--- config.mk ---
export PLATFORM = ihp-sg13g2
export DESIGN_NAME = traffic_demand_timer
export DESIGN_NICKNAME = d
export VERILOG_FILES = /design/src/rtl/traffic_pkg.sv /design/src/rtl/sensor_pulse_counter.sv /design/src/rtl/traffic_demand_timer.sv
export SDC_FILE = /design/constraint.sdc
export NUM_CORES = 1
export LEC_CHECK = 0
export ABC_AREA = 0
export BUFFER_PORTS_ARGS = -buffer_cell sg13g2_buf_2
export CORE_ASPECT_RATIO = 0.5
export CORE_UTILIZATION = 30
export CTS_CLUSTER_SIZE = 6
export DETAILED_ROUTE_END_ITERATION = 8
export GPL_ROUTABILITY_DRIVEN = 0
export PLACE_DENSITY = 0.59
export SLEW_MARGIN = 20
export SYNTH_ARGS = -nofsm -noshare
export SYNTH_HDL_FRONTEND = slang
export SYNTH_SLANG_ARGS = --single-unit
--- constraint.sdc ---
create_clock -name clk -period 1.16 [get_ports clk]
set_clock_uncertainty 0.05 [all_clocks]
set_input_delay 0.116 -clock clk [delete_from_list [all_inputs] [get_ports clk]]
set_output_delay 0.116 -clock clk [all_outputs]
set_load 0.1 [all_outputs]
--- src/rtl/traffic_pkg.sv ---
// Shared definitions for the crossroads timing planner: lamp codes, FSM states, widths.
package traffic_pkg;

  localparam int unsigned DUR_W = 8;
  localparam int unsigned CNT_W = 8;

  localparam logic [2:0] LAMP_G = 3'b100;
  localparam logic [2:0] LAMP_Y = 3'b010;
  localparam logic [2:0] LAMP_R = 3'b001;

  typedef enum logic [1:0] {
    ACCUM  = 2'd0,
    CALC   = 2'd1,
    COMMIT = 2'd2
  } fsm_state_e;

  // Green durations handed to the light controller as one payload.
  typedef struct packed {
    logic [DUR_W-1:0] ca;
    logic [DUR_W-1:0] cb;
  } dur_pair_t;

  // True only when both roads show exactly the red code; illegal codes are not all-red.
  function automatic logic is_all_red(input logic [2:0] lamp_a, input logic [2:0] lamp_b);
    return (lamp_a == LAMP_R) && (lamp_b == LAMP_R);
  endfunction

endpackage

--- src/rtl/sensor_pulse_counter.sv ---
// One road's loop sensor: synchroniser, rising-edge detect, holdoff and saturating count.
module sensor_pulse_counter
  import traffic_pkg::*;
#(
  parameter int unsigned HOLDOFF = 4
) (
  input  logic             clk,
  input  logic             rst,
  input  logic             i_sensor,
  input  logic             i_snap,
  output logic [CNT_W-1:0] o_count
);

  localparam int unsigned      HO_W    = (HOLDOFF > 1) ? $clog2(HOLDOFF) : 1;
  localparam logic [HO_W-1:0]  HO_LOAD = HO_W'(HOLDOFF - 1);
  localparam logic [CNT_W-1:0] CNT_MAX = '1;

  logic [1:0]       r_sync;
  logic             r_prev;
  logic [HO_W-1:0]  r_timer;
  logic [CNT_W-1:0] r_count;
  logic             w_edge;
  logic             w_take;

  assign w_edge  = r_sync[1] & ~r_prev;
  assign w_take  = w_edge && (r_timer == '0);
  assign o_count = r_count;

  // Two-flop synchroniser plus delayed copy for edge detection.
  always_ff @(posedge clk or negedge rst) begin
    if (!rst) begin
      r_sync <= 2'b00;
      r_prev <= 1'b0;
    end else begin
      r_sync <= {r_sync[0], i_sensor};
      r_prev <= r_sync[1];
    end
  end

  // Holdoff timer: reloaded by a counted edge, then runs down to zero.
  always_ff @(posedge clk or negedge rst) begin
    if (!rst) begin
      r_timer <= '0;
    end else if (w_take) begin
      r_timer <= HO_LOAD;
    end else if (r_timer != '0) begin
      r_timer <= r_timer - HO_W'(1);
    end
  end

  // Saturating count; a snapshot clears it, keeping an edge taken in that same clock.
  always_ff @(posedge clk or negedge rst) begin
    if (!rst) begin
      r_count <= '0;
    end else if (i_snap) begin
      r_count <= w_take ? CNT_W'(1) : '0;
    end else if (w_take && (r_count != CNT_MAX)) begin
      r_count <= r_count + CNT_W'(1);
    end
  end

endmodule

--- src/rtl/traffic_demand_timer.sv ---
// Demand-based green duration planner; commits new CA/CB only on entry into all-red.
module traffic_demand_timer
  import traffic_pkg::*;
#(
  parameter int unsigned MIN_G   = 8,
  parameter int unsigned MAX_G   = 60,
  parameter int unsigned STEP    = 2,
  parameter int unsigned DEF_A   = 20,
  parameter int unsigned DEF_B   = 20,
  parameter int unsigned HOLDOFF = 4
) (
  input  logic             clk,
  input  logic             rst,
  input  logic             sa,
  input  logic             sb,
  input  logic             mode,
  input  logic [2:0]       la,
  input  logic [2:0]       lb,
  output logic [DUR_W-1:0] ca,
  output logic [DUR_W-1:0] cb,
  output logic             upd
);

  localparam int unsigned       RAW_W     = 16;
  localparam logic [RAW_W-1:0]  RAW_MIN   = RAW_W'(MIN_G);
  localparam logic [RAW_W-1:0]  RAW_STEP  = RAW_W'(STEP);
  localparam logic [RAW_W-1:0]  RAW_MAX   = RAW_W'(MAX_G);
  localparam logic [DUR_W-1:0]  DUR_MAX   = DUR_W'(MAX_G);
  localparam logic [DUR_W-1:0]  DUR_DEF_A = DUR_W'(DEF_A);
  localparam logic [DUR_W-1:0]  DUR_DEF_B = DUR_W'(DEF_B);

  fsm_state_e       r_state;
  fsm_state_e       w_state_nxt;
  logic             w_snap;
  logic             w_calc;
  logic             w_commit;
  logic             w_rr;
  logic             r_rr_q;
  logic             w_rr_rise;
  logic [CNT_W-1:0] w_cnt_a;
  logic [CNT_W-1:0] w_cnt_b;
  logic [CNT_W-1:0] r_na;
  logic [CNT_W-1:0] r_nb;
  logic [RAW_W-1:0] r_raw_a;
  logic [RAW_W-1:0] r_raw_b;
  dur_pair_t        r_dur;
  logic             r_upd;

  function automatic logic [DUR_W-1:0] clamp_dur(input logic [RAW_W-1:0] raw);
    return (raw > RAW_MAX) ? DUR_MAX : raw[DUR_W-1:0];
  endfunction

  sensor_pulse_counter #(.HOLDOFF(HOLDOFF)) u_sens_a (
    .clk      (clk),
    .rst      (rst),
    .i_sensor (sa),
    .i_snap   (w_snap),
    .o_count  (w_cnt_a)
  );

  sensor_pulse_counter #(.HOLDOFF(HOLDOFF)) u_sens_b (
    .clk      (clk),
    .rst      (rst),
    .i_sensor (sb),
    .i_snap   (w_snap),
    .o_count  (w_cnt_b)
  );

  assign w_rr      = is_all_red(la, lb);
  assign w_rr_rise = w_rr & ~r_rr_q;
  assign ca        = r_dur.ca;
  assign cb        = r_dur.cb;
  assign upd       = r_upd;

  // All-red history for rising-edge detection.
  always_ff @(posedge clk or negedge rst) begin
    if (!rst) begin
      r_rr_q <= 1'b0;
    end else begin
      r_rr_q <= w_rr;
    end
  end

  // FSM state register.
  always_ff @(posedge clk or negedge rst) begin
    if (!rst) begin
      r_state <= ACCUM;
    end else begin
      r_state <= w_state_nxt;
    end
  end

  // Next state and datapath strobes; all-red entries outside ACCUM are ignored.
  always_comb begin
    w_state_nxt = r_state;
    w_snap      = 1'b0;
    w_calc      = 1'b0;
    w_commit    = 1'b0;
    case (r_state)
      ACCUM: begin
        if (w_rr_rise) begin
          w_snap      = 1'b1;
          w_state_nxt = CALC;
        end
      end
      CALC: begin
        w_calc      = 1'b1;
        w_state_nxt = COMMIT;
      end
      COMMIT: begin
        w_commit    = 1'b1;
        w_state_nxt = ACCUM;
      end
      default: begin
        w_state_nxt = ACCUM;
      end
    endcase
  end

  // Snapshot of the window counts taken as the counters clear.
  always_ff @(posedge clk or negedge rst) begin
    if (!rst) begin
      r_na <= '0;
      r_nb <= '0;
    end else if (w_snap) begin
      r_na <= w_cnt_a;
      r_nb <= w_cnt_b;
    end
  end

  // Unclamped durations; 16 bits covers MIN_G + STEP*255 without overflow.
  always_ff @(posedge clk or negedge rst) begin
    if (!rst) begin
      r_raw_a <= '0;
      r_raw_b <= '0;
    end else if (w_calc) begin
      r_raw_a <= RAW_MIN + RAW_STEP * RAW_W'(r_na);
      r_raw_b <= RAW_MIN + RAW_STEP * RAW_W'(r_nb);
    end
  end

  // Output durations change only in COMMIT, which is always inside all-red.
  always_ff @(posedge clk or negedge rst) begin
    if (!rst) begin
      r_dur.ca <= DUR_DEF_A;
      r_dur.cb <= DUR_DEF_B;
    end else if (w_commit) begin
      if (mode) begin
        r_dur.ca <= DUR_DEF_A;
        r_dur.cb <= DUR_DEF_B;
      end else begin
        r_dur.ca <= clamp_dur(r_raw_a);
        r_dur.cb <= clamp_dur(r_raw_b);
      end
    end
  end

  // Update strobe marks the clock in which ca/cb take their new values.
  always_ff @(posedge clk or negedge rst) begin
    if (!rst) begin
      r_upd <= 1'b0;
    end else begin
      r_upd <= w_commit;
    end
  end

endmodule

--- ihp-sg13g2_excerpts/config.mk ---
# Excerpt of ihp-sg13g2/config.mk
# A value set with ?= is a default, which the design's own settings replace.
export DONT_USE_CELLS += \
sg13g2_lgcp_1 \
sg13g2_sighold \
sg13g2_slgcp_1 \
sg13g2_dfrbp_2
export IO_PLACER_V ?= Metal2
export IO_PLACER_H ?= Metal3
export CORE_MARGIN ?= 17.5
export PLACE_DENSITY ?= 0.65
export MIN_ROUTING_LAYER    ?= Metal2
export MAX_ROUTING_LAYER    ?= Metal5
--- ihp-sg13g2_excerpts/tech.lef ---
# Excerpt of ihp-sg13g2/lef/sg13g2_tech.lef
LAYER Metal2
  TYPE ROUTING ;
  DIRECTION VERTICAL ;
  PITCH 0.48 ;
  WIDTH 0.20 ;
END Metal2
LAYER Metal3
  TYPE ROUTING ;
  DIRECTION HORIZONTAL ;
  PITCH 0.42 ;
  WIDTH 0.20 ;
END Metal3
LAYER Metal4
  TYPE ROUTING ;
  DIRECTION VERTICAL ;
  PITCH 0.48 ;
  WIDTH 0.20 ;
END Metal4
LAYER Metal5
  TYPE ROUTING ;
  DIRECTION HORIZONTAL ;
  PITCH 0.42 ;
  WIDTH 0.20 ;
END Metal5
# Excerpt of ihp-sg13g2/lef/sg13g2_stdcell.lef
SITE CoreSite
  CLASS CORE ;
  SIZE 0.48 BY 3.78 ;
END CoreSite
--- ihp-sg13g2_excerpts/setRC.tcl ---
# Excerpt of ihp-sg13g2/setRC.tcl
# kohm/um and pF/um, for estimates until the routed wires are extracted.
set_layer_rc -layer Metal2 -resistance 2.53519E-03 -capacitance 1.69121E-04
set_layer_rc -layer Metal3 -resistance 1.54329E-03 -capacitance 1.82832E-04
set_layer_rc -layer Metal4 -resistance 6.31424E-04 -capacitance 1.66454E-04
set_layer_rc -layer Metal5 -resistance 6.84051E-04 -capacitance 8.57431E-05
set_wire_rc -signal -resistance 2.07259E-03 -capacitance 1.73072E-04
set_wire_rc -clock -resistance 2.48603E-03 -capacitance 1.44812E-04
--- ihp-sg13g2_excerpts/cells.lib ---
/* Excerpt of the cell library that the flow read, with its values unchanged. It holds, for a
   selection of cell families, the type with the most instances after synthesis of the first run. It
   also covers part of the worst setup path after synthesis of the first run. Delay tables are given
   for some arcs of that path. Further tables are examples, with their first few index points only.
   Other cells, attributes and tables are omitted. */
/* ihp-sg13g2/lib/sg13g2_stdcell_typ_1p20V_25C.lib */
library (sg13g2_stdcell_typ_1p20V_25C) {
  delay_model : table_lookup;
  capacitive_load_unit (1,pf);
  leakage_power_unit : "1pW";
  time_unit : "1ns";
  voltage_unit : "1V";
  input_threshold_pct_fall : 50;
  input_threshold_pct_rise : 50;
  nom_temperature : 25;
  nom_voltage : 1.2;
  output_threshold_pct_fall : 50;
  output_threshold_pct_rise : 50;
  slew_lower_threshold_pct_fall : 20;
  slew_lower_threshold_pct_rise : 20;
  slew_upper_threshold_pct_fall : 80;
  slew_upper_threshold_pct_rise : 80;
  operating_conditions (sg13g2_stdcell_typ_1p20V_25C) {
    process : 1;
    temperature : 25;
    voltage : 1.2;
  }
  lu_table_template (TIMING_DELAY_7x7ds1) {
    variable_1 : input_net_transition;
    variable_2 : total_output_net_capacitance;
  }
  power_lut_template (passive_POWER_7x1ds1) {
    variable_1 : input_transition_time;
  }
  cell (sg13g2_dfrbpq_1) {
    area : 48.9888;
    cell_leakage_power : 510.516;
    pin (Q) {
      direction : "output";
      function : "IQ";
      max_capacitance : 0.3;
      timing () {
        related_pin : "CLK";
        timing_sense : non_unate;
        timing_type : rising_edge;
        cell_rise (TIMING_DELAY_7x7ds1) {
          index_1 ("0.0186, 0.0966, 0.174, 0.3294, 0.6408, 1.263, 2.5074");
          index_2 ("0.001, 0.0234, 0.039, 0.0648, 0.108, 0.18, 0.3");
          values ( \
            "0.156312, 0.221556, 0.264872, 0.336742, 0.456284, 0.655461, 0.98727", \
            "0.193883, 0.259702, 0.303134, 0.374646, 0.494267, 0.693571, 1.02603", \
            "0.219552, 0.28525, 0.328671, 0.400172, 0.519756, 0.718981, 1.05283", \
            "0.258003, 0.323679, 0.367198, 0.438686, 0.558207, 0.75734, 1.0894", \
            "0.313349, 0.378983, 0.422406, 0.494019, 0.613563, 0.812697, 1.14462", \
            "0.389671, 0.455303, 0.498808, 0.570266, 0.689911, 0.889149, 1.22102", \
            "0.492522, 0.55849, 0.601935, 0.673454, 0.793027, 0.992345, 1.32417" \
          );
        }
      }
    }
    pin (CLK) {
      direction : "input";
      capacitance : 0.00276968;
      internal_power () {
        rise_power (passive_POWER_7x1ds1) {
          index_1 ("0.0186, 0.0966, 0.174");
          values ( \
            "0.0110468, 0.0106605, 0.0106869" \
          );
        }
      }
    }
    pin (D) {
      direction : "input";
      capacitance : 0.00141962;
    }
    pin (RESET_B) {
      direction : "input";
      capacitance : 0.00508666;
    }
    ff (IQ,IQN) {
      clear : "RESET_B'";
      clocked_on : "CLK";
      next_state : "D";
    }
  }
  cell (sg13g2_mux2_1) {
    area : 18.144;
    cell_leakage_power : 246.339;
    pin (X) {
      direction : "output";
      function : "(!S*A0)+(S*A1)";
      max_capacitance : 0.3;
    }
    pin (A0) {
      direction : "input";
      capacitance : 0.00278055;
    }
    pin (A1) {
      direction : "input";
      capacitance : 0.00288461;
    }
    pin (S) {
      direction : "input";
      capacitance : 0.00505031;
    }
  }
  cell (sg13g2_nand2_1) {
    area : 7.2576;
    cell_leakage_power : 81.2456;
    pin (Y) {
      direction : "output";
      function : "!(A*B)";
      max_capacitance : 0.3;
    }
    pin (A) {
      direction : "input";
      capacitance : 0.00288593;
    }
    pin (B) {
      direction : "input";
      capacitance : 0.00297812;
    }
  }
  cell (sg13g2_nand4_1) {
    area : 10.8864;
    pin (Y) {
      direction : "output";
      function : "!(A*B*C*D)";
      max_capacitance : 0.3;
      timing () {
        related_pin : "C";
        timing_sense : negative_unate;
        timing_type : combinational;
        cell_fall (TIMING_DELAY_7x7ds1) {
          index_1 ("0.0186, 0.0966, 0.174, 0.3294, 0.6408, 1.263, 2.5074");
          index_2 ("0.001, 0.0234, 0.039, 0.0648, 0.108, 0.18, 0.3");
          values ( \
            "0.0791897, 0.257114, 0.379621, 0.581898, 0.920276, 1.48483, 2.42468", \
            "0.10484, 0.287102, 0.410026, 0.612881, 0.951772, 1.51633, 2.45636", \
            "0.122763, 0.31317, 0.436788, 0.639716, 0.978718, 1.5433, 2.48382", \
            "0.149237, 0.359991, 0.487556, 0.692292, 1.03187, 1.59691, 2.53813", \
            "0.184844, 0.43981, 0.57861, 0.793643, 1.13878, 1.70466, 2.64554", \
            "0.231357, 0.56474, 0.728882, 0.968928, 1.3381, 1.91894, 2.86522", \
            "0.305536, 0.750595, 0.96008, 1.24848, 1.67121, 2.30329, 3.28792" \
          );
        }
      }
    }
    pin (A) {
      direction : "input";
      capacitance : 0.00287103;
    }
    pin (B) {
      direction : "input";
      capacitance : 0.00301034;
    }
    pin (C) {
      direction : "input";
      capacitance : 0.00302907;
    }
    pin (D) {
      direction : "input";
      capacitance : 0.00299934;
    }
  }
  cell (sg13g2_nor3_1) {
    area : 9.072;
    cell_leakage_power : 95.0841;
    pin (Y) {
      direction : "output";
      function : "!(A+B+C)";
      max_capacitance : 0.3;
    }
    pin (A) {
      direction : "input";
      capacitance : 0.00301098;
    }
    pin (B) {
      direction : "input";
      capacitance : 0.00302226;
    }
    pin (C) {
      direction : "input";
      capacitance : 0.00289876;
    }
  }
  cell (sg13g2_o21ai_1) {
    area : 9.072;
    cell_leakage_power : 126.64;
    pin (Y) {
      direction : "output";
      function : "!((A1+A2)*B1)";
      max_capacitance : 0.3;
    }
    pin (A1) {
      direction : "input";
      capacitance : 0.00337155;
    }
    pin (A2) {
      direction : "input";
      capacitance : 0.0033406;
    }
    pin (B1) {
      direction : "input";
      capacitance : 0.00320963;
    }
  }
}
Word-level counts from Yosys, hierarchy flattened --
Index checks and enable logic that the tools add are counted.
Cells by class: add/sub/neg operators 6, magnitude comparators 2, eq/ne operators 7, muxes and demuxes 19, bitwise operators 6, reduce and logical (&&, ||, !) cells 14
Operators with widths (count):
- $mux W8 | 6
- $gt A16 B6 Y1 const B | 2
- $add A4 B9 Y10 const A | 2
- $add A8 B1 Y8 const B | 2
- $mux W16 | 1
- $ne A8 B8 Y1 const B | 2
- $reduce_bool A2 Y1 | 6
- $mux W2 | 5
- $eq A3 B1 Y1 const B | 2
- $logic_not A2 Y1 | 3
- $mux W1 | 6
- $logic_and A1 B1 Y1 | 5
- $pmux W2 S2 | 1
- $sub A2 B1 Y2 const B | 2
- $and A1 B1 Y1 | 3
- $not A1 Y1 | 3
- $eq A2 B1 Y1 const B | 1
- $eq A2 B2 Y1 const B | 1
- $ne A2 B2 Y1 const B | 1
Word-level totals: bits in registers 94, input port bits 11

Longest topological paths before layout --
Gate-level depths: netlist of the first run.
word-level depth 6, mapped depth 6, depth with buffers taken out 5

Cells and area by module --
Synthesis of the first run repeated with hierarchy kept, for this count alone.
Second synthesis, totals: cells, all modules 297, area total of the unflattened synthesis 5929.5 um^2
Modules (own cells, without submodules):
- traffic_demand_timer | times used 1, cells each 183, area an instance 3803.0 um^2
- sensor_pulse_counter | times used 2, cells each 57, area an instance 1063.2 um^2

Worst setup path after synthesis of the first run --
OpenSTA, ideal clock, no wires.
kind reg2reg, from reg u_sens_a.r_count[2] (netlist: u_sens_a.o_count[2]), to reg u_sens_a.r_count[6] (netlist: u_sens_a.o_count[6]), arrival time 0.928 ns, data required time 0.992 ns, setup slack 0.064 ns, stages on the path, launching flop included 5, buffers on the path 0, period minus slack after synthesis 1.096 ns, cell sequence dfrbpq_1 -> and4_1 -> nand4_1 -> and4_1 -> mux2_1
Between the ends: longest elaborated chain between the ends 3
Ends and longest elaborated chain:
- start: declaration | RTL line sensor_pulse_counter.sv:21 | logic [CNT_W-1:0] r_count;
- start signal: assignment | RTL line sensor_pulse_counter.sv:56 | r_count <= w_take ? CNT_W'(1) : '0;
- start signal: assignment | RTL line sensor_pulse_counter.sv:58 | r_count <= r_count + CNT_W'(1);
- $add A8 B1 Y8 or $ne A8 B8 Y1 (tied branches) | RTL line sensor_pulse_counter.sv:58, sensor_pulse_counter.sv:57
- $mux W8 or $logic_and A1 B1 Y1 (tied branches) | RTL line sensor_pulse_counter.sv:57 | end else if (w_take && (r_count != CNT_MAX)) begin
- $mux W8 or $reduce_bool A2 Y1 (tied branches)
Several ways; a longest one is shown, not always the timed one. The select of a mux whose other input is x is not followed. A chain may end at the register's enable or synchronous reset.

Worst setup path in the final report of the first run --
from reg r_state[0], to reg u_sens_b.r_count[1] (netlist: u_sens_b.o_count[1])
Between the ends: longest elaborated chain between the ends 3
Ends and longest elaborated chain:
- start: declaration | RTL line traffic_demand_timer.sv:32 | fsm_state_e r_state;
- start signal: assignment | RTL line traffic_demand_timer.sv:89 | r_state <= w_state_nxt;
- $logic_not A2 Y1 * | RTL line traffic_demand_timer.sv:99 | case (r_state)
- $mux W1 * | RTL line traffic_demand_timer.sv:99
- $mux W8 or $reduce_bool A2 Y1 (tied branches)
- end signal: assignment | RTL line sensor_pulse_counter.sv:56
- end signal: assignment | RTL line sensor_pulse_counter.sv:58
- end: declaration | RTL line sensor_pulse_counter.sv:21
Mark *: on every way between the ends. The rest lies on a longest branch, timed or not.

Cells and area after synthesis of the first run, for the excerpt's cell types --
Cells by type:
- dfrbpq_1 | count 74, area 3625.2 um^2
- nand2_1 | count 30, area 217.7 um^2
- o21ai_1 | count 25, area 226.8 um^2
- mux2_1 | count 24, area 435.5 um^2
- nor3_1 | count 14, area 127.0 um^2
- nand4_1 | count 8, area 87.1 um^2
- types not in the excerpt (22) | count 126, area 1255.6 um^2
- total | count 301, area 5974.8 um^2

Worst setup path after synthesis of the first run, arc by arc --
OpenSTA, ideal clock, no wires.
Launch: kind reg2reg, launch clock arrival 0.0000 ns
Arc by arc:
- dfrbpq_1 | pins CLK->Q, edges rise->rise, slew at the input 0.0000 ns, fanout 6, load capacitance 0.0172 pF, arc delay 0.1943 ns, arrival at the output 0.1943 ns
- and4_1 | pins C->X, edges rise->rise, slew at the input 0.0792 ns, fanout 4, load capacitance 0.0106 pF, arc delay 0.1934 ns, arrival at the output 0.3877 ns
- nand4_1 | pins C->Y, edges rise->fall, slew at the input 0.0682 ns, fanout 7, load capacitance 0.0192 pF, arc delay 0.2426 ns, arrival at the output 0.6303 ns
- and4_1 | pins D->X, edges fall->fall, slew at the input 0.2425 ns, fanout 1, load capacitance 0.0050 pF, arc delay 0.1734 ns, arrival at the output 0.8036 ns
- mux2_1 | pins S->X, edges fall->rise, slew at the input 0.0354 ns, fanout 1, load capacitance 0.0014 pF, arc delay 0.1240 ns, arrival at the output 0.9276 ns
End of the path: arrival time 0.9276 ns, data required time 0.9920 ns, setup slack 0.0643 ns

==> results of run 1 <==
sequential cells by signal, summed over array words and instances (netlist names), 5 cells and up:
register	count
cb	5
ca	5
r_nb	8
r_na	8
r_raw_a	9
u_sens_a.o_count	8
u_sens_b.o_count	8
r_raw_b	9
cell families (layout without fill, tap and decap cells):
logic type	Yosys count	count (layout)	share of synthesized area, %
simple gates	123	123	19.1
flops	74	74	60.7
compound gates	42	42	7.11
buf+inv	27	103	3.25
mux	24	24	7.29
xor+xnor	10	10	2.43
other cells	1	6	0.121
metrics by stage:
step | cell area (sq um) | util [%] | setup slack [ns] | power [uW] | TNS (ns)
after global routing | 7320 | 37.4 | 0.000724 | 8930 | 0
final | 7320 | 37.4 | 0.0849 | 8570 | 0
after floorplan | 6010 | - | 0.0643 | 5360 | 0
after detailed placement | 6410 | 32.8 | -0.0502 | 5690 | -0.574
after CTS | 7250 | 37.0 | 0.0278 | 8640 | 0
after global placement | 6410 | 32.8 | -0.0328 | 5680 | -0.388
cells in the final DEF, fill, tap and decap left out, types with 2 or more instances in the layout:
master / count
a21o_1: 9
a21oi_1: 6
a221oi_1: 2
and2_1: 12
and3_1: 3
and4_1: 6
buf_1: 30
buf_16: 16
buf_2: 30
buf_4: 2
buf_8: 3
dfrbpq_1: 73
dlygate4sd3_1: 4
inv_1: 17
mux2_1: 24
nand2_1: 30
nand2b_1: 5
nand3_1: 11
nand3b_1: 2
nand4_1: 8
nor2_1: 13
nor2b_1: 7
nor3_1: 12
nor3_2: 2
nor4_1: 2
o21ai_1: 25
or3_1: 8
tielo: 6
xnor2_1: 4
xor2_1: 6
worst reg2reg max path: cells and delay by family, from the launching register on:
family                 cells  stage delay, ns
buffers and inverters      4            0.33
and+or+nand+nor            3            0.28
DFF                        1            0.19
muxes                      1            0.11
worst paths after layout:
path	startpoint	to	slack (ns)	cells after the start
worst max-delay path	r_state[0]	u_sens_b.o_count[1]	0.08	8
worst min-delay path	la[1]	r_rr_q	0.01	3
worst max register to register	r_state[0]	u_sens_b.o_count[1]	0.08	8
worst min register to register	u_sens_a.r_sync[0]	u_sens_a.r_sync[1]	0.14	0
max in group asynchronous	rst	u_sens_b.o_count[3]	0.33	4
min in group asynchronous	rst	ca[5]	0.37	2
per-layer routing:
layer,track usage [%],wire length [microns],vias up
Metal2,8.80,4340,968
Metal4,0,56,0
Metal5,0,0,-
Metal3,6.59,4030,20
Metal1,-,-,1261
timing repair:
action,CTS,global route
pin swaps,1,3
endpoints found under the hold margin,3,1
setup buffers,0,3
endpoints found under the setup margin,24,27
resized for setup,1,8
hold buffers,3,1
gates cloned,0,0
final cells by class:
cell class | instances | area share [%]
Timing Repair Buffer | 68 | 8.62
Sequential cell | 74 | 49.5
Clock buffer | 17 | 10.2
Inverter | 12 | 0.917
Clock inverter | 6 | 0.446
Multi-Input combinational cell | 199 | 29.7
Tie cell | 6 | 0.595
where the power goes:
group          switching [uW]  internal, uW
logic                     640           473
registers                 292          4260
clock network             829          2070
==> metrics.md, run 1 <==
| Metric | Value |
|---|---|
| # setup viols final | `0` |
| CTS tree | `done` |
| I/O pin total | `28` |
| Layout net count | `389` |
| Antenna Cells | `0` |
| Count leader, synth | `dfrbpq_1` |
| Crit Path Max Fanout | `8` |
| P&R area growth vs syn | `22.6%` |
| Largest net degree at the start of global routing | `17` |
| Ranking of synthesized cells by area | `dfrbpq_1, mux2_1, o21ai_1, nand2_1, nor3_1` |
| DRC viols | `0` |
| Synth area leader | `dfrbpq_1` |
| Rel. slew slack | `90.3%` |
| CTS Buffer Depth | `2` |
| ANT nets after route | `0` |
| Total routed wirelength | `8420 microns` |
| Clk sink count | `74` |
| Avg Cell Area, Syn | `19.8 sq um` |
| Most used cell, CP | `buf_4` |
| Clock Pin Slew Worst Setup and Hold Paths | `0.03 ns` |
| Largest stage delay, worst path | `0.19 ns` |
| VDD IR-drop max | `9380 uV` |
| Effective utilization at floorplan | `30.5%` |
| Chip Height | `135 microns` |
| FF+latch area | `3630 sq um` |
| Netlist area before placement | `5970 sq um` |
| Worst min-delay path class | `input pin to register` |
| Share of cells above drive strength 1 | `14.7%` |
| Critical path class | `register to register` |
| Post-synth top cells | `dfrbpq_1, nand2_1, o21ai_1, mux2_1, nor3_1` |
| Post-DR vias/cell | `5.89` |
| Ratio of final minimum period to clock period | `92.7%` |
| Per-cell routed wire length | `22.0 microns` |
| # port buffers | `21` |
| HPWL Detailed | `6320 microns` |
| DRT iter0 DRCs | `62` |
| Buf/Inv on CP | `4` |
| Failing checks | `max-fanout violations` |
| Crit-path cells | `nor3_2, nand4_1, buf_2, buf_4, inv_2, buf_4, nor2_1, mux2_1` |
| Seq cells post-synth | `74` |
| Syn Inst Count | `301` |
| Multi-input logic area | `2170 sq um` |
| Die ar. | `31600 sq um` |
| CP startpoint kind | `register` |
| Total GRT Usage | `3.79%` |
| Rows | `26` |
| Synth Warn # | `1` |
| Final hold vios | `0` |
| Predominant post-synthesis flop cell | `dfrbpq_1` |
| CTS buffer count | `17` |
| Worst-Skew Late Latency | `0.29 ns` |
| Tapcells | `0` |
| First-pass GRT wire length | `13800 microns` |
| RSZ-0062 raised after global routing | `false` |
| Initial antenna violation count | `0` |
| Fin cells | `382` |
| Core area | `19600 sq um` |
| Worst Path Required | `1.28 ns` |
| Die Wd | `235 microns` |
| Final hold slack | `0.0123 ns` |
| Peak Freq | `930 MHz` |
| Grt ovf | `0` |
| Number of global-route vias before repair | `2389` |
| Max-cap violations | `0` |
| Fillers | `1214` |
| Sequential fraction of the synthesis area | `60.7%` |
| Crit-path slowest cell | `dfrbpq_1` |
| Drt first pass iters | `4` |
| Worst slew pin tran | `0.242 ns` |
| Slew Limit Fails | `0` |
| H-tree depth | `4` |
| Fin crit period | `1.08 ns` |
| Run status | `finished with violations` |
| Crit end category | `register` |
| Root Driver | `buf_8` |
| Max-fanout violation count | `1` |
| Cell Pwr Density | `1170 nW/um^2` |
| Static Leakage | `0.814 uW` |
| Post-synth top area share | `60.7%` |
| Netlist cell types | `28` |
| CP Data Arrival Time | `1.20 ns` |
| Placed insts | `352` |
| DR vias | `2249` |
| Largest delay share family, worst path | `buffers and inverters` |
Note: power is estimated with default switching activity, not from simulation.
==> run 2: changes to the inputs <==
GPL_TIMING_DRIVEN = 0   (was not set)
==> run 2 against run 1 <==
Effect of this change: the run still ends with max-fanout violations unresolved; clock-buffer cell count did not move; sequential power rose by 1%; global-route usage rose by 0.40 points; clock power barely moved; power rose by 0.42%; setup slack got worse by 0.047 ns; highest routed layer unchanged.
==> metrics.md, run 2 (synthesis gave the netlist of run 1 again) <==
| Metric | Value |
|---|---|
| Layout net count | `399` |
| Static Leakage | `0.804 uW` |
| Multi-input logic area | `2170 sq um` |
| Total routed wirelength | `9510 microns` |
| DRT iter0 DRCs | `113` |
| Fillers | `1182` |
| Final worst slack | `0.0380 ns` |
| Final hold vios | `0` |
| Total power | `8600 uW` |
| Crit-path cells | `nor3_2, nand4_1, buf_2, buf_8, buf_16, buf_16, buf_4, mux2_1` |
| Crit end category | `register` |
| Fin crit period | `1.12 ns` |
| Worst Path Required | `1.28 ns` |
| Largest net degree at the start of global routing | `17` |
| Core area | `19600 sq um` |
| Failing checks | `max-fanout violations` |
| P&R area growth vs syn | `27.9%` |
| Post-DR vias/cell | `5.94` |
| Critical path class | `register to register` |
| Grt ovf | `0` |
| CP Data Arrival Time | `1.24 ns` |
| Share of cells above drive strength 1 | `16.6%` |
| Die ar. | `31600 sq um` |
| CTS tree | `done` |
| Fin cells | `392` |
| Per-cell routed wire length | `24.3 microns` |
| Most frequent cells in the layout | `dfrbpq_1, buf_1, nand2_1` |
| Tapcells | `0` |
| Rel. slew slack | `88.2%` |
| Setup TNS | `0 ns` |
| Clock Pin Slew Worst Setup and Hold Paths | `0.03 ns` |
| Rows | `26` |
| FF+latch area | `3630 sq um` |
| CP startpoint kind | `register` |
| DRC viols | `0` |
| ANT nets after route | `0` |
| DR vias | `2329` |
| I/O pin total | `28` |
| Total GRT Usage | `4.19%` |
| Drt first pass iters | `4` |
| Clk sink count | `74` |
| Max-fanout violation count | `1` |
| Chip Height | `135 microns` |
| Routed Metal4 length | `95 microns` |
| Initial antenna violation count | `0` |
| Metal3 Routed Length | `4130 microns` |
| Antenna Cells | `0` |
| Root Driver | `buf_8` |
| Metal2 Wirelength | `5290 microns` |
| Crit Path Max Fanout | `4` |
| Worst slew pin tran | `0.297 ns` |
| Placed insts | `349` |
| Die Wd | `235 microns` |
| Worst min-delay path class | `input pin to register` |
| CTS buffer count | `17` |
| # setup viols final | `0` |
| Slew Limit Fails | `0` |
| First-pass GRT wire length | `15300 microns` |
| # port buffers | `21` |
| Effective utilization at floorplan | `30.5%` |
| VDD IR-drop max | `7700 uV` |
| CTS Buffer Depth | `2` |
| HPWL Detailed | `6840 microns` |
| Run status | `finished with violations` |
| H-tree depth | `4` |
| Most common cell after layout, fill and taps aside | `dfrbpq_1` |
| Max-cap violations | `0` |
| Cell Pwr Density | `1130 nW/um^2` |
| Worst-Skew Late Latency | `0.29 ns` |
| RSZ-0062 raised after global routing | `true` |
| Number of global-route vias before repair | `2449` |
| Crit-path slowest cell | `dfrbpq_2` |
| Peak Freq | `891 MHz` |
| Most used cell, CP | `buf_16` |
| Ratio of final minimum period to clock period | `96.7%` |
| Place WS | `-0.454 ns` |
| Largest regs | `r_raw_a: 9 flops, r_raw_b: 9 flops` |
| Largest stage delay, worst path | `0.20 ns` |
[run 2: cell count changes in the layout (fill, tap and decap cells not counted), sizes merged]
cell         previous run  this run
buf                    81        92
dlygate4sd3             4         3
[run 2: final cells by class]
cell class	count	area share (%)
repair buffers	63	9.47
clock buffers	17	9.81
multi-input cells	199	28.4
plain buffers	15	2.85
inverters	12	0.878
flip-flops and latches	74	47.6
clock inverters	6	0.427
tie cells	6	0.570
[run 2: power by group]
part           switching (uW)  internal (uW)  total [uW]
logic                     607            460        1070
registers                 340           4270        4610
clock network             855           2070        2930
[run 2: stage by stage]
stage               utilization (%)  hold WS (ns)  area [sq um]
CTS                            38.1        0.0147          7460
finish                         39.0        0.0137          7640
floorplan                         -        0.0982          6010
detailed placement             32.5         0.136          6360
global route                   39.0        0.0260          7640
global placement               31.7         0.135          6200
[run 2: per-layer routing]
metal	up-vias	track usage [%]	share of wire, %
Metal1	1278	-	-
Metal2	1025	10.5	56
Metal3	26	6.70	43
Metal4	0	0	1.0
Metal5	-	0	0
[run 2: worst paths after layout]
| path | slack, ns | cells past startpoint | start | to |
|---|---|---|---|---|
| worst max-delay path | 0.04 | 8 | r_state[0] | r_na[3] |
| worst min-delay path | 0.01 | 3 | la[2] | r_rr_q |
| worst max register to register | 0.04 | 8 | r_state[0] | r_na[3] |
| worst min register to register | 0.14 | 0 | u_sens_a.r_sync[0] | u_sens_a.r_sync[1] |
| max in group asynchronous | 0.40 | 4 | rst | u_sens_b.o_count[3] |
| min in group asynchronous | 0.22 | 3 | rst | r_raw_a[9] |
[run 2: critical path, delay by kind of cell (launching register included)]
family,cells,cell delay (ns)
simple gates,2,0.21
flops,1,0.20
buf+inv,5,0.42
mux,1,0.13
[run 2: what timing repair did]
item | 4_1_cts | 5_1_grt
gates resized for setup | 26 | 13
pin swaps | 3 | 4
hold buffers | 3 | 0
endpoints found under the setup margin | 40 | 29
setup buffers | 12 | 8
endpoints found under the hold margin | 4 | 0
==> run 3: changes to the inputs <==
ABC_AREA = 1   (was 0)
==> run 3 against run 2 <==
Effect of this change: the run ends with max-fanout violations, negative setup slack unresolved; register-to-register slack got worse by 0.04 ns; global-route usage rose by 0.25 points; sequential power fell by 4.3%; routed wire length rose by 7.2%; hold slack improved by 0.025 ns; cell area fell by 0.36%; sequential share of layout area rose by 0.22 points; critical path depth fell by 1; maximum frequency fell by 3.7%.
==> metrics.md, run 3 <==
| Metric | Value |
|---|---|
| Run status | `finished with violations` |
| Failing checks | `max-fanout violations, negative setup slack` |
| Place WS | `-0.308 ns` |
| Sequential fraction of the synthesis area | `60.8%` |
| ANT nets after route | `0` |
| # setup viols final | `3` |
| Routed Metal4 length | `192 microns` |
| Worst-Skew Late Latency | `0.29 ns` |
| Die Wd | `234 microns` |
| CTS buffer count | `17` |
| Largest regs | `r_raw_a: 9 flops, r_raw_b: 9 flops` |
| Max-fanout violation count | `1` |
| Slew Limit Fails | `0` |
| Die ar. | `31600 sq um` |
| Max-cap violations | `0` |
| Post-synth top cells | `dfrbpq_1, inv_1, nand2_1, o21ai_1, nand3_1` |
| Sequential power share | `50.7%` |
| DRT iter0 DRCs | `151` |
| Comb power frac | `14.3%` |
| Ratio of final minimum period to clock period | `100%` |
| Per-cell routed wire length | `21.6 microns` |
| Final hold vios | `0` |
| VDD IR-drop max | `12000 uV` |
| Net switching power | `1920 uW` |
| Crit Path Max Fanout | `8` |
| Predominant post-synthesis flop cell | `dfrbpq_1` |
| CP Data Arrival Time | `1.29 ns` |
| Final hold slack | `0.0384 ns` |
| Largest stage delay, worst path | `0.20 ns` |
| Seq cells post-synth | `74` |
| Peak Freq | `858 MHz` |
| DRC viols | `0` |
| Effective utilization at floorplan | `30.5%` |
| Clock Pin Slew Worst Setup and Hold Paths | `0.03 ns` |
| Final worst slack | `-0.00557 ns` |
| Count leader, synth | `dfrbpq_1` |
| Metal3 Routed Length | `4250 microns` |
| Internal | `6780 uW` |
| Post-synth top area share | `60.8%` |
| Metal2 Use GR | `11.9%` |
| GRT Max-Usage Layer | `Metal2` |
| Netlist cell types | `22` |
| Post-DR vias/cell | `5.72` |
| Drt first pass iters | `4` |
| Grt ovf | `0` |
| First-pass GRT wire length | `16200 microns` |
| Largest net degree at the start of global routing | `17` |
| Critical path class | `register to register` |
| Most frequent cells in the layout | `buf_1, dfrbpq_1, inv_1` |
| Rows | `26` |
| Synth area leader | `dfrbpq_1` |
| Metal2 Wirelength | `5740 microns` |
| CTS tree | `done` |
| GR Util Metal4 | `0%` |
| Metal3 usage | `6.55%` |
| Clk pwr share | `35.1%` |
| Share of cells above drive strength 1 | `15.7%` |
| Synth Warn # | `1` |
| Tapcells | `0` |
| Core area | `19500 sq um` |
| P&R area growth vs syn | `27.7%` |
| Cell Pwr Density | `1140 nW/um^2` |
| Crit-path slowest cell | `dfrbpq_2` |
| Total GRT Usage | `4.44%` |
| Worst slew pin tran | `0.317 ns` |
| Worst min-delay path class | `input pin to register` |
| Most used cell, CP | `nand3_1` |
| Worst Path Required | `1.28 ns` |
| Layout net count | `470` |
| CP startpoint kind | `register` |
| RSZ-0062 raised after global routing | `true` |
| I/O pin total | `28` |
| Largest delay share family, worst path | `simple AND/OR/NAND/NOR gates` |
| Root Driver | `buf_8` |
| Clk sink count | `74` |
| H-tree depth | `4` |
| CTS Buffer Depth | `2` |
| Netlist area before placement | `5960 sq um` |
| # port buffers | `21` |
| Crit end category | `register` |
| Sw Share | `22.1%` |
| Avg Cell Area, Syn | `16.8 sq um` |
| Setup TNS | `-0.0126 ns` |
| Initial antenna violation count | `0` |
| Crit-path cells | `nand3_1, nor3_2, nand4_1, nand2_2, buf_1, nand3_1, nand2_1` |
| Fin crit period | `1.17 ns` |
| Syn Inst Count | `354` |
| Antenna Cells | `0` |
| Static Leakage | `0.792 uW` |
| Total routed wirelength | `10200 microns` |
| Chip Height | `135 microns` |
| DR vias | `2700` |
| Most common cell after layout, fill and taps aside | `buf_1` |
| Number of global-route vias before repair | `2678` |
| HPWL Detailed | `7030 microns` |
| Buf/Inv on CP | `1` |
| Ranking of synthesized cells by area | `dfrbpq_1, o21ai_1, nand2_1, inv_1, nand3_1` |
| Rel. slew slack | `87.4%` |
==> run 3: changes by cell type in the layout (fill, tap and decap cells not counted), moves of 7 or more <==
cell and change:
nand2_2 +10, nand2_1 +15, buf_1 +36, or3_1 -8, nand3_1 +15, and2_1 -12
o21ai_1 +22, mux2_1 -20, a21o_1 -7, inv_1 +39
==> run 3: worst paths after layout <==
path,from,to,slack [ns],cells after the start
max,u_sens_a.o_count[1],u_sens_a.o_count[6],-0.006,7
min,mode,ca[2],0.04,4
max reg2reg,u_sens_a.o_count[1],u_sens_a.o_count[6],-0.006,7
min reg2reg,u_sens_b.r_sync[0],u_sens_b.r_sync[1],0.14,0
max in group asynchronous,rst,u_sens_b.r_timer[1],0.67,3
min in group asynchronous,rst,r_na[3],0.09,2
==> run 3: routing by layer <==
metal,share of wire (%),up-vias
Metal1,-,1444
Metal2,56,1208
Metal3,42,46
Metal4,1.9,2
Metal5,0.13,-
==> run 3: repair_timing <==
| action | 4_1_cts | 5_1_grt |
|---|---|---|
| hold buffers | 4 | 0 |
| setup endpoints to repair | 33 | 40 |
| hold endpoints to repair | 3 | 0 |
| setup buffers | 7 | 26 |
| resized for setup | 9 | 18 |
| pin swaps | 5 | 11 |
==> run 3: power groups by stage <==
stage,clock network [uW],logic [uW],registers [uW]
after floorplan,0,675,4550
final,3050,1240,4410
after CTS,3100,1090,4430
after global placement,0,1040,4440
after global routing,3220,1360,4460
after detailed placement,0,1070,4440
==> run 3: area by class of cell <==
cell class	instances	area [sq um]
tie	6	43.5
fill	1210	11900
inverter	51	279
clock buffer	26	815
multi-input combinational	213	2010
timing repair buffer	81	691
sequential	74	3640
buffer	15	109
clock inverter	6	32.7
==> run 3: cells by family (layout without fill, tap and decap cells) <==
group           after synthesis  after routing  synth area share, %
flops                        74             74                 60.8
simple gates                144            144                 21.0
buf+inv                      66            179                 6.48
compound gates               61             61                 9.40
mux                           4              4                 1.22
other cells                   1              6                0.122
xor+xnor                      4              4                0.974
==> run 3: through the flow <==
step           util, %  instances  instance area (sq um)  total power (uW)
2_1_floorplan        -        359                   6000              5230
3_3_place_gp      31.7        380                   6190              5480
3_5_place_dp      32.6        403                   6360              5510
4_1_cts           37.6        446                   7350              8620
5_1_grt           39.0        472                   7620              9040
6_report          39.0        472                   7620              8700
==> run 3: tightest hold or removal path, delay by kind of cell <==
family | cells | cell delay, ns
AOI/OAI and AO/OA | 1 | 0.04
buffers and inverters | 1 | 0.08
and+or+nand+nor | 2 | 0.12
